===== src/rtl/spi_slave_sync.sv =====
// SPI slave (modes 0-3) with clk-domain synchronisers and a one-word tx holding register.
// Define SPI_SLAVE_ERR_FLAGS_EN to add sticky tx_underrun / frame_err outputs.
module spi_slave_sync #(
    parameter int DATA_W      = 8,
    parameter int SYNC_STAGES = 2,
    parameter int MSB_FIRST   = 1
) (
    input  logic              clk,
    input  logic              reset,
    input  logic              sclk,
    input  logic              cs,
    input  logic              mosi,
    output logic              miso,
    input  logic              cpol,
    input  logic              cpha,
    input  logic [DATA_W-1:0] tx_data,
    input  logic              tx_valid,
    output logic              tx_ready,
    output logic [DATA_W-1:0] rx_data,
    output logic              rx_valid,
    output logic              busy
`ifdef SPI_SLAVE_ERR_FLAGS_EN
    ,
    input  logic              err_clr,
    output logic              tx_underrun,
    output logic              frame_err
`endif
);

    localparam int CW = $clog2(DATA_W);
    localparam int S  = SYNC_STAGES;

    typedef enum logic [1:0] {IDLE, ARMED, SHIFT} state_t;

    state_t state, state_nx;

    logic [S-1:0]      sclk_q, cs_q, mosi_q, cs_vld;
    logic              sclk_prev, cs_hi, cpol_l, cpha_l, hold_full;
    logic [DATA_W-1:0] hold_data, tx_shift, rx_shift;
    logic [DATA_W-1:0] rx_next, load_word, arm_shift;
    logic [CW-1:0]     bit_cnt;
    logic              sclk_s, cs_s, mosi_s, sclk_chg, lead, trail;
    logic              sample_ev, drive_ev, last_bit, cs_fall;
    logic              do_arm, do_sample, do_drive, do_done, do_abort;

    function automatic logic [DATA_W-1:0] shift_in(input logic [DATA_W-1:0] v,
                                                   input logic b);
        if (MSB_FIRST != 0) return {v[DATA_W-2:0], b};
        else                return {b, v[DATA_W-1:1]};
    endfunction

    function automatic logic out_bit(input logic [DATA_W-1:0] v);
        return (MSB_FIRST != 0) ? v[DATA_W-1] : v[0];
    endfunction

    assign sclk_s    = sclk_q[S-1];
    assign cs_s      = cs_q[S-1];
    assign mosi_s    = mosi_q[S-1];
    assign sclk_chg  = sclk_s ^ sclk_prev;
    assign lead      = sclk_chg && (sclk_s != cpol_l);
    assign trail     = sclk_chg && (sclk_s == cpol_l);
    assign sample_ev = cpha_l ? trail : lead;
    // cpha=0: the trailing edge that ends the previous word arrives with bit_cnt=0
    assign drive_ev  = cpha_l ? lead : (trail && (bit_cnt != '0));
    assign last_bit  = (bit_cnt == CW'(DATA_W - 1));
    // cs_hi only rises once the chain holds a real high pin sample after reset
    assign cs_fall   = cs_hi && !cs_s;
    assign rx_next   = shift_in(rx_shift, mosi_s);
    assign load_word = hold_full ? hold_data : '0;
    assign arm_shift = cpha_l ? load_word : shift_in(load_word, 1'b0);
    assign tx_ready  = !hold_full;
    assign busy      = (state != IDLE);

    always_ff @(posedge clk or posedge reset) begin
        if (reset) state <= IDLE;
        else       state <= state_nx;
    end

    always_comb begin
        state_nx  = state;
        do_arm    = 1'b0;
        do_sample = 1'b0;
        do_drive  = 1'b0;
        do_done   = 1'b0;
        do_abort  = 1'b0;
        unique case (state)
            IDLE: if (cs_fall) state_nx = ARMED;
            ARMED: begin
                do_arm   = 1'b1;
                state_nx = SHIFT;
            end
            SHIFT: begin
                if (cs_s) begin
                    state_nx = IDLE;
                    do_abort = (bit_cnt != '0);
                end else if (sample_ev) begin
                    do_sample = 1'b1;
                    if (last_bit) begin
                        do_done  = 1'b1;
                        state_nx = ARMED;
                    end
                end else if (drive_ev) begin
                    do_drive = 1'b1;
                end
            end
            default: state_nx = IDLE;
        endcase
    end

    always_ff @(posedge clk or posedge reset) begin
        if (reset) begin
            sclk_q    <= '0;
            cs_q      <= '1;
            mosi_q    <= '0;
            cs_vld    <= '0;
            sclk_prev <= 1'b0;
            cs_hi     <= 1'b0;
            cpol_l    <= 1'b0;
            cpha_l    <= 1'b0;
            hold_full <= 1'b0;
            hold_data <= '0;
            tx_shift  <= '0;
            rx_shift  <= '0;
            bit_cnt   <= '0;
            rx_data   <= '0;
            rx_valid  <= 1'b0;
            miso      <= 1'b0;
        end else begin
            sclk_q    <= {sclk_q[S-2:0], sclk};
            cs_q      <= {cs_q[S-2:0], cs};
            mosi_q    <= {mosi_q[S-2:0], mosi};
            cs_vld    <= {cs_vld[S-2:0], 1'b1};
            sclk_prev <= sclk_s;
            cs_hi     <= cs_vld[S-1] && cs_s;
            rx_valid  <= 1'b0;
            if (tx_valid && !hold_full) begin
                hold_data <= tx_data;
                hold_full <= 1'b1;
            end
            if (state == IDLE && cs_fall) begin
                cpol_l <= cpol;
                cpha_l <= cpha;
            end
            if (do_arm) begin
                bit_cnt  <= '0;
                tx_shift <= arm_shift;
                if (hold_full) hold_full <= 1'b0;
                if (!cpha_l)   miso      <= out_bit(load_word);
            end
            if (do_sample) begin
                rx_shift <= rx_next;
                bit_cnt  <= bit_cnt + 1'b1;
                if (do_done) begin
                    rx_data  <= rx_next;
                    rx_valid <= 1'b1;
                end
            end
            if (do_drive) begin
                miso     <= out_bit(tx_shift);
                tx_shift <= shift_in(tx_shift, 1'b0);
            end
            if (do_abort) rx_shift <= '0;
            if (state_nx == IDLE) miso <= 1'b0;
        end
    end

`ifdef SPI_SLAVE_ERR_FLAGS_EN
    always_ff @(posedge clk or posedge reset) begin
        if (reset) begin
            tx_underrun <= 1'b0;
            frame_err   <= 1'b0;
        end else begin
            if (err_clr) begin
                tx_underrun <= 1'b0;
                frame_err   <= 1'b0;
            end
            if (do_arm && !hold_full) tx_underrun <= 1'b1;
            if (do_abort)             frame_err   <= 1'b1;
        end
    end
`endif

endmodule


===== config.mk =====
export PLATFORM = ihp-sg13g2
export DESIGN_NAME = spi_slave_sync
export DESIGN_NICKNAME = d
export VERILOG_FILES = /design/src/rtl/spi_slave_sync.sv
export SDC_FILE = /design/constraint.sdc
export NUM_CORES = 1
export LEC_CHECK = 0
export BUFFER_PORTS_ARGS = -buffer_cell sg13g2_buf_2
export CORE_MARGIN = 17
export CORE_UTILIZATION = 50
export CTS_CLUSTER_DIAMETER = 50
export DETAILED_ROUTE_END_ITERATION = 10
export GPL_ROUTABILITY_DRIVEN = 0
export HOLD_SLACK_MARGIN = 0.15
export PLACE_DENSITY = 0.83
export SLEW_MARGIN = 25
export SYNTH_ARGS = -nofsm -noshare
export SYNTH_HDL_FRONTEND = slang
export SYNTH_SLANG_ARGS = --single-unit

===== constraint.sdc =====
create_clock -name clk -period 1.75 [get_ports clk]
set_input_delay 0.175 -clock clk [delete_from_list [all_inputs] [get_ports clk]]
set_output_delay 0.175 -clock clk [all_outputs]
set_load 0.1 [all_outputs]

==> results of run 1 <==
-- layout by cell type (no fill, tap or decap), types with 8 or more instances in the layout --
cell type,n
dlygate4sd3_1,13
buf_4,9
dfrbpq_1,51
mux2_1,22
nor2_1,15
and2_1,8
a21oi_1,26
inv_1,11
nand2_1,23
buf_1,17
buf_2,27
-- state kept, by name (all words and copies together), names as in the netlist --
name	count
rx_valid	1
sclk_prev	1
bit_cnt	3
miso	1
hold_full	1
sclk_q	2
state	2
cs_hi	1
tx_shift	8
hold_data	8
cpha_l	1
rx_shift	7
cpol_l	1
cs_vld	2
cs_q	2
mosi_q	2
rx_data	8
-- worst min path at each step --
stage	from	slack [ps]	to	cells past startpoint
after floorplan	cs_q[0]	180	cs_q[1]	0
after global placement	mosi_q[0]	180	mosi_q[1]	0
after detailed placement	sclk_q[0]	190	sclk_q[1]	0
after CTS	sclk_q[0]	200	sclk_q[1]	0
after global routing	cs_vld[0]	200	cs_vld[1]	0
final	mosi_q[0]	200	mosi_q[1]	0
-- final cells by class --
type	instances	area [um^2]	share of cell area [%]
clock buffer	9	131	2.76
clock inverter	5	27.2	0.576
inverter	6	32.7	0.691
multi-input combinational	138	1450	30.6
sequential	51	2500	52.9
tie	1	7.26	0.154
timing repair buffer	57	581	12.3
-- stage by stage --
step,cells,setup slack [ps],cell area [um^2]
3_5_place_dp,240,418,4350
5_1_grt,267,300,4720
3_3_place_gp,240,460,4350
2_1_floorplan,205,475,4070
6_report,267,408,4720
4_1_cts,267,401,4720
-- logic make-up after synthesis --
group	Yosys count	share of synthesized area (%)
compound gates	38	8.95
mux	23	10.3
simple gates	76	15.9
buf+inv	15	2.94
other cells	1	0.178
flops	51	61.3
xor+xnor	1	0.356
-- synthesized netlist by cell type, types with 5 or more instances --
cell	n	area share, %
a21oi_1	26	5.8
mux2_1	22	9.8
dfrbpq_1	51	61
inv_1	6	0.80
and2_1	8	1.8
nor2b_1	7	1.6
buf_1	5	0.89
nand2_1	23	4.1
nor3_1	7	1.6
nor2_1	15	2.7
o21ai_1	6	1.3
-- per-layer routing --
| metal | wire (um) | share of wire (%) | up-vias | track usage, % |
|---|---|---|---|---|
| Metal1 | - | - | 858 | - |
| Metal2 | 3260 | 56 | 671 | 14.8 |
| Metal3 | 2500 | 43 | 25 | 8.65 |
| Metal5 | 0 | 0 | - | 0 |
| Metal4 | 100 | 1.7 | 0 | 0 |
-- worst reg2reg max path, delay by kind of cell (launching register included) --
kind	cells	stage delay [ps]
simple gates	2	300
xor+xnor	1	140
flops	1	250
mux	2	350
buf+inv	1	200
-- power by group --
group / internal [W] / total [W] / switching (W)
logic: 0.000227 / 0.000443 / 0.000216
clock network: 0.000198 / 0.000445 / 0.000247
registers: 0.00188 / 0.00199 / 0.000110
-- what timing repair did --
item                                    4_1_cts  5_1_grt
hold buffers                                 13        0
hold endpoints to repair                     13        0
endpoints found under the setup margin        0        0
gates resized for setup                       0        0
==> impl_metrics.tcl, run 1 <==
set metrics [dict create \
    wirelength_um 5860 \
    slew_viol_final 0 \
    tap_cells 0 \
    crit_slowest_cell "dfrbpq_1" \
    crit_start "cpha_l" \
    grt_pass1_wl_um 9890 \
    worstHoldPathType "register to register" \
    drc 0 \
    numPortBuffers 27 \
    rows 23 \
    cts_post_setup_buffers_inserted 0 \
    final_nets 280 \
    hold_violations 0 \
    startpoint_type "register" \
    r2r_end "rx_data[2]" \
    initial_utilization_pct 52.2 \
    dr.pass1.iters 4 \
    antenna_left 0 \
    p_leak_nw 219 \
    detailed_place_hpwl_um 4340 \
    synthFlopType "dfrbpq_1" \
    tightest_slew_ps 421 \
    postSynthCellCount 205 \
    min_period_ps 1340 \
    status "complete, no violations" \
    grt-ovfl-total 0 \
    end_kind "register" \
    clk_pin_slew_ps 50 \
    grt_setup_unrepaired "no" \
    layout-drive-gt1-share_pct 15.0 \
    cap_violations 0 \
    antenna_found_initial 0 \
    crit_family "multiplexers" \
    post_drt_wl_per_cell_um 21.9 \
    antenna_cells 0 \
    cts_tree "done" \
    required_ps 1870 \
    grt_max_degree 9 \
    final_util_pct 60.5 \
    r2r_setup_slack_ps 410 \
    crit_fanout 8 \
    timing.fmax_mhz 745 \
    vias 1554 \
    r2r_cells 6 \
    ys_ff_latch 51 \
    fillers 403 \
    synth_nets 221 \
    core-area_um2 7800 \
    pin_count 28 \
    total_power_w 0.00288 \
    clk_latency_ps 240 \
    cpPeakStageDelay_ps 250 \
    cts_root_buffer "buf_4" \
    ys_seq_area_share_pct 61.3 \
    tns_ps 0 \
    numCtsBuffers 9 \
    cts_max_path_buffers 2 \
    peakVddDrop_mv 12.3 \
    r2r_start "cpha_l" \
    power_density_nw_per_um2 609 \
    grt_pass1_vias 1645 \
    critical_path_arrival_ps 1460 \
    syn_area_per_cell_um2 19.9 \
    timing.setup.critical_path_class "register to register" \
    numClockSinks 51 \
    slew_headroom_pct 83.2 \
    synth.distinct_cells 28 \
    fin_crit_sh_pct 76.7 \
    first_iter_violations 139 \
    crit_chain "xor2_1 > mux2_2 > and4_1 > and2_2 > buf_1 > mux2_1" \
    crit_cells 6 \
    netlist_area_um2 4070 \
    yosysWarningCount 1 \
    skew_ps 9.01 \
    fp.dieH_um 124 \
    drv_fanout 0 \
    htree_levels 3 \
    dieWidth_um 124 \
    dieArea_um2 15400 \
    critical_path_buf_inv_count 1 \
    area_growth_pct 16.0 \
    cp-endpoint "rx_data[2]" \
    timing.hold.ws_ps 197 \
    track_usage_pct 5.66 \
    setup_viol 0 \
    vias_per_cell 5.82 \
]
Power figures use the tool's default switching activity.
==> inputs of run 2 (changes only) <==
==> constraint.sdc (replaced) <==
create_clock -name clk -period 1.3 [get_ports clk]
set_input_delay 0.13 -clock clk [delete_from_list [all_inputs] [get_ports clk]]
set_output_delay 0.13 -clock clk [all_outputs]
set_load 0.1 [all_outputs]
==> run 2 against run 1 <==
Cell count rose by 1.5%. Critical path depth did not move. Worst hold slack about the same. Largest cell class unchanged.
==> impl_metrics.tcl, run 2 (same netlist as run 1, synthesis figures left out) <==
set metrics [dict create \
    post_drt_wl_per_cell_um 21.7 \
    numClockSinks 51 \
    critical_path_arrival_ps 1350 \
    area_growth_pct 17.3 \
    cpPeakStageDelay_ps 230 \
    vias 1566 \
    drc 0 \
    timing.fmax_mhz 810 \
    drv_fanout 0 \
    startpoint_type "register" \
    required_ps 1420 \
    initial_utilization_pct 52.2 \
    hold_depth 0 \
    fillers 401 \
    timing.hold.ws_ps 196 \
    tap_cells 0 \
    timing.setup.critical_path_class "register to register" \
    crit_family "multiplexers" \
    critical_path_buf_inv_count 1 \
    layout_common_cells "dfrbpq_1, buf_2, a21oi_1" \
    grt_max_degree 9 \
    antenna_left 0 \
    cts_root_buffer "buf_4" \
    dr.pass1.iters 4 \
    htree_levels 3 \
    dieWidth_um 124 \
    internal-power_w 0.00311 \
    pwr-share-clk_pct 15.1 \
    tightest_slew_ps 389 \
    pin_count 28 \
    fp.dieH_um 124 \
    crit_chain "xor2_1 > mux2_2 > and4_1 > and2_2 > buf_2 > mux2_1" \
    status "complete, no violations" \
    final_common_cell "dfrbpq_1" \
    slew_headroom_pct 84.5 \
    end_kind "register" \
    crit_fanout 8 \
    power_switching_w 0.000770 \
    grt_pass1_wl_um 9730 \
    cap_violations 0 \
    grt_pass1_vias 1596 \
    grt_setup_unrepaired "no" \
    combPwrFrac_pct 15.8 \
    r2r_cells 6 \
    clk_latency_ps 230 \
    skew_ps 5.54 \
    holdCritStartpoint "sclk_q[0]" \
    peakVddDrop_mv 5.49 \
    swShare_pct 19.8 \
    cts_tree "done" \
    vias_per_cell 5.78 \
    wirelength_um 5890 \
    crit_start "cpol_l" \
    rows 23 \
    worstHoldPathType "register to register" \
    p_seq_share_pct 69.1 \
    dieArea_um2 15400 \
    hold_violations 0 \
    tns_ps 0 \
    r2r_start "cpol_l" \
    antenna_cells 0 \
    grt-ovfl-total 0 \
    numPortBuffers 27 \
    setup_viol 0 \
    r2r_end "rx_data[0]" \
    power_density_nw_per_um2 812 \
    min_period_ps 1230 \
    cts_max_path_buffers 2 \
    first_iter_violations 100 \
    core-area_um2 7800 \
    cp-endpoint "rx_data[0]" \
    reg_top3 "hold_data: 8 flops, rx_data: 8 flops, tx_shift: 8 flops" \
    layout-drive-gt1-share_pct 17.0 \
    crit_cells 6 \
    r2r_setup_slack_ps 70 \
    antenna_found_initial 0 \
    track_usage_pct 5.67 \
    final_nets 284 \
    p_leak_nw 216 \
    slew_viol_final 0 \
    clk_pin_slew_ps 40 \
    fin_crit_sh_pct 94.9 \
    numCtsBuffers 9 \
    crit_slowest_cell "dfrbpq_1" \
    detailed_place_hpwl_um 4390 \
]
[run 2: cell count changes in the layout (fill, tap and decap cells not counted), sizes merged]
| cell | before | now |
|---|---|---|
| dlygate4sd3 | 13 | 14 |
| buf | 53 | 56 |
[run 2: power groups by stage]
stage	sequential (W)	clock (W)	combinational [W]
after CTS	0.00268	0.000610	0.000610
after global routing	0.00271	0.000666	0.000680
after detailed placement	0.00271	0	0.000580
after floorplan	0.00267	0	0.000466
final	0.00268	0.000588	0.000612
after global placement	0.00270	0	0.000567
[run 2: worst min-delay path by stage]
stage / endpoint / slack (ps)
6_report: sclk_q[1] / 200
5_1_grt: sclk_q[1] / 200
4_1_cts: sclk_q[1] / 200
3_5_place_dp: mosi_q[1] / 180
3_3_place_gp: cs_q[1] / 180
2_1_floorplan: mosi_q[0] / 160
[run 2: stage by stage]
step	cells	utilization [%]	power (W)	setup WS, ps	instance area, um^2
finish	271	61.2	0.00388	66.0	4780
global route	271	61.2	0.00406	0.0310	4780
CTS	269	60.9	0.00390	60.6	4750
detailed placement	241	56.0	0.00329	76.9	4370
global placement	241	56.0	0.00327	105	4370
floorplan	205	-	0.00314	69.8	4070
[run 2: per-layer routing]
metal | up-vias | global-route usage [%] | routed length (um)
Metal2 | 676 | 14.2 | 3180
Metal3 | 26 | 8.78 | 2570
Metal1 | 864 | - | -
Metal5 | - | 0 | 0
Metal4 | 0 | 0.401 | 149
[run 2: what timing repair did]
item	4_1_cts	5_1_grt
endpoints found under the hold margin	14	0
gates resized for setup	0	2
setup buffers	0	2
setup endpoints to repair	0	12
hold buffers	14	0
[run 2: worst reg2reg max path, delay by kind of cell (launching register included)]
kind	cells	stage delay, ps
flops	1	230
buf+inv	1	140
xor+xnor	1	140
simple gates	2	300
mux	2	320
[run 2: cell type report]
class | count | area [um^2] | share of cell area (%)
flip-flops and latches | 51 | 2500 | 52.3
multi-input cells | 138 | 1460 | 30.5
repair buffers | 61 | 626 | 13.1
clock buffers | 9 | 131 | 2.73
inverters | 6 | 32.7 | 0.684
clock inverters | 5 | 27.2 | 0.570
tie cells | 1 | 7.26 | 0.152
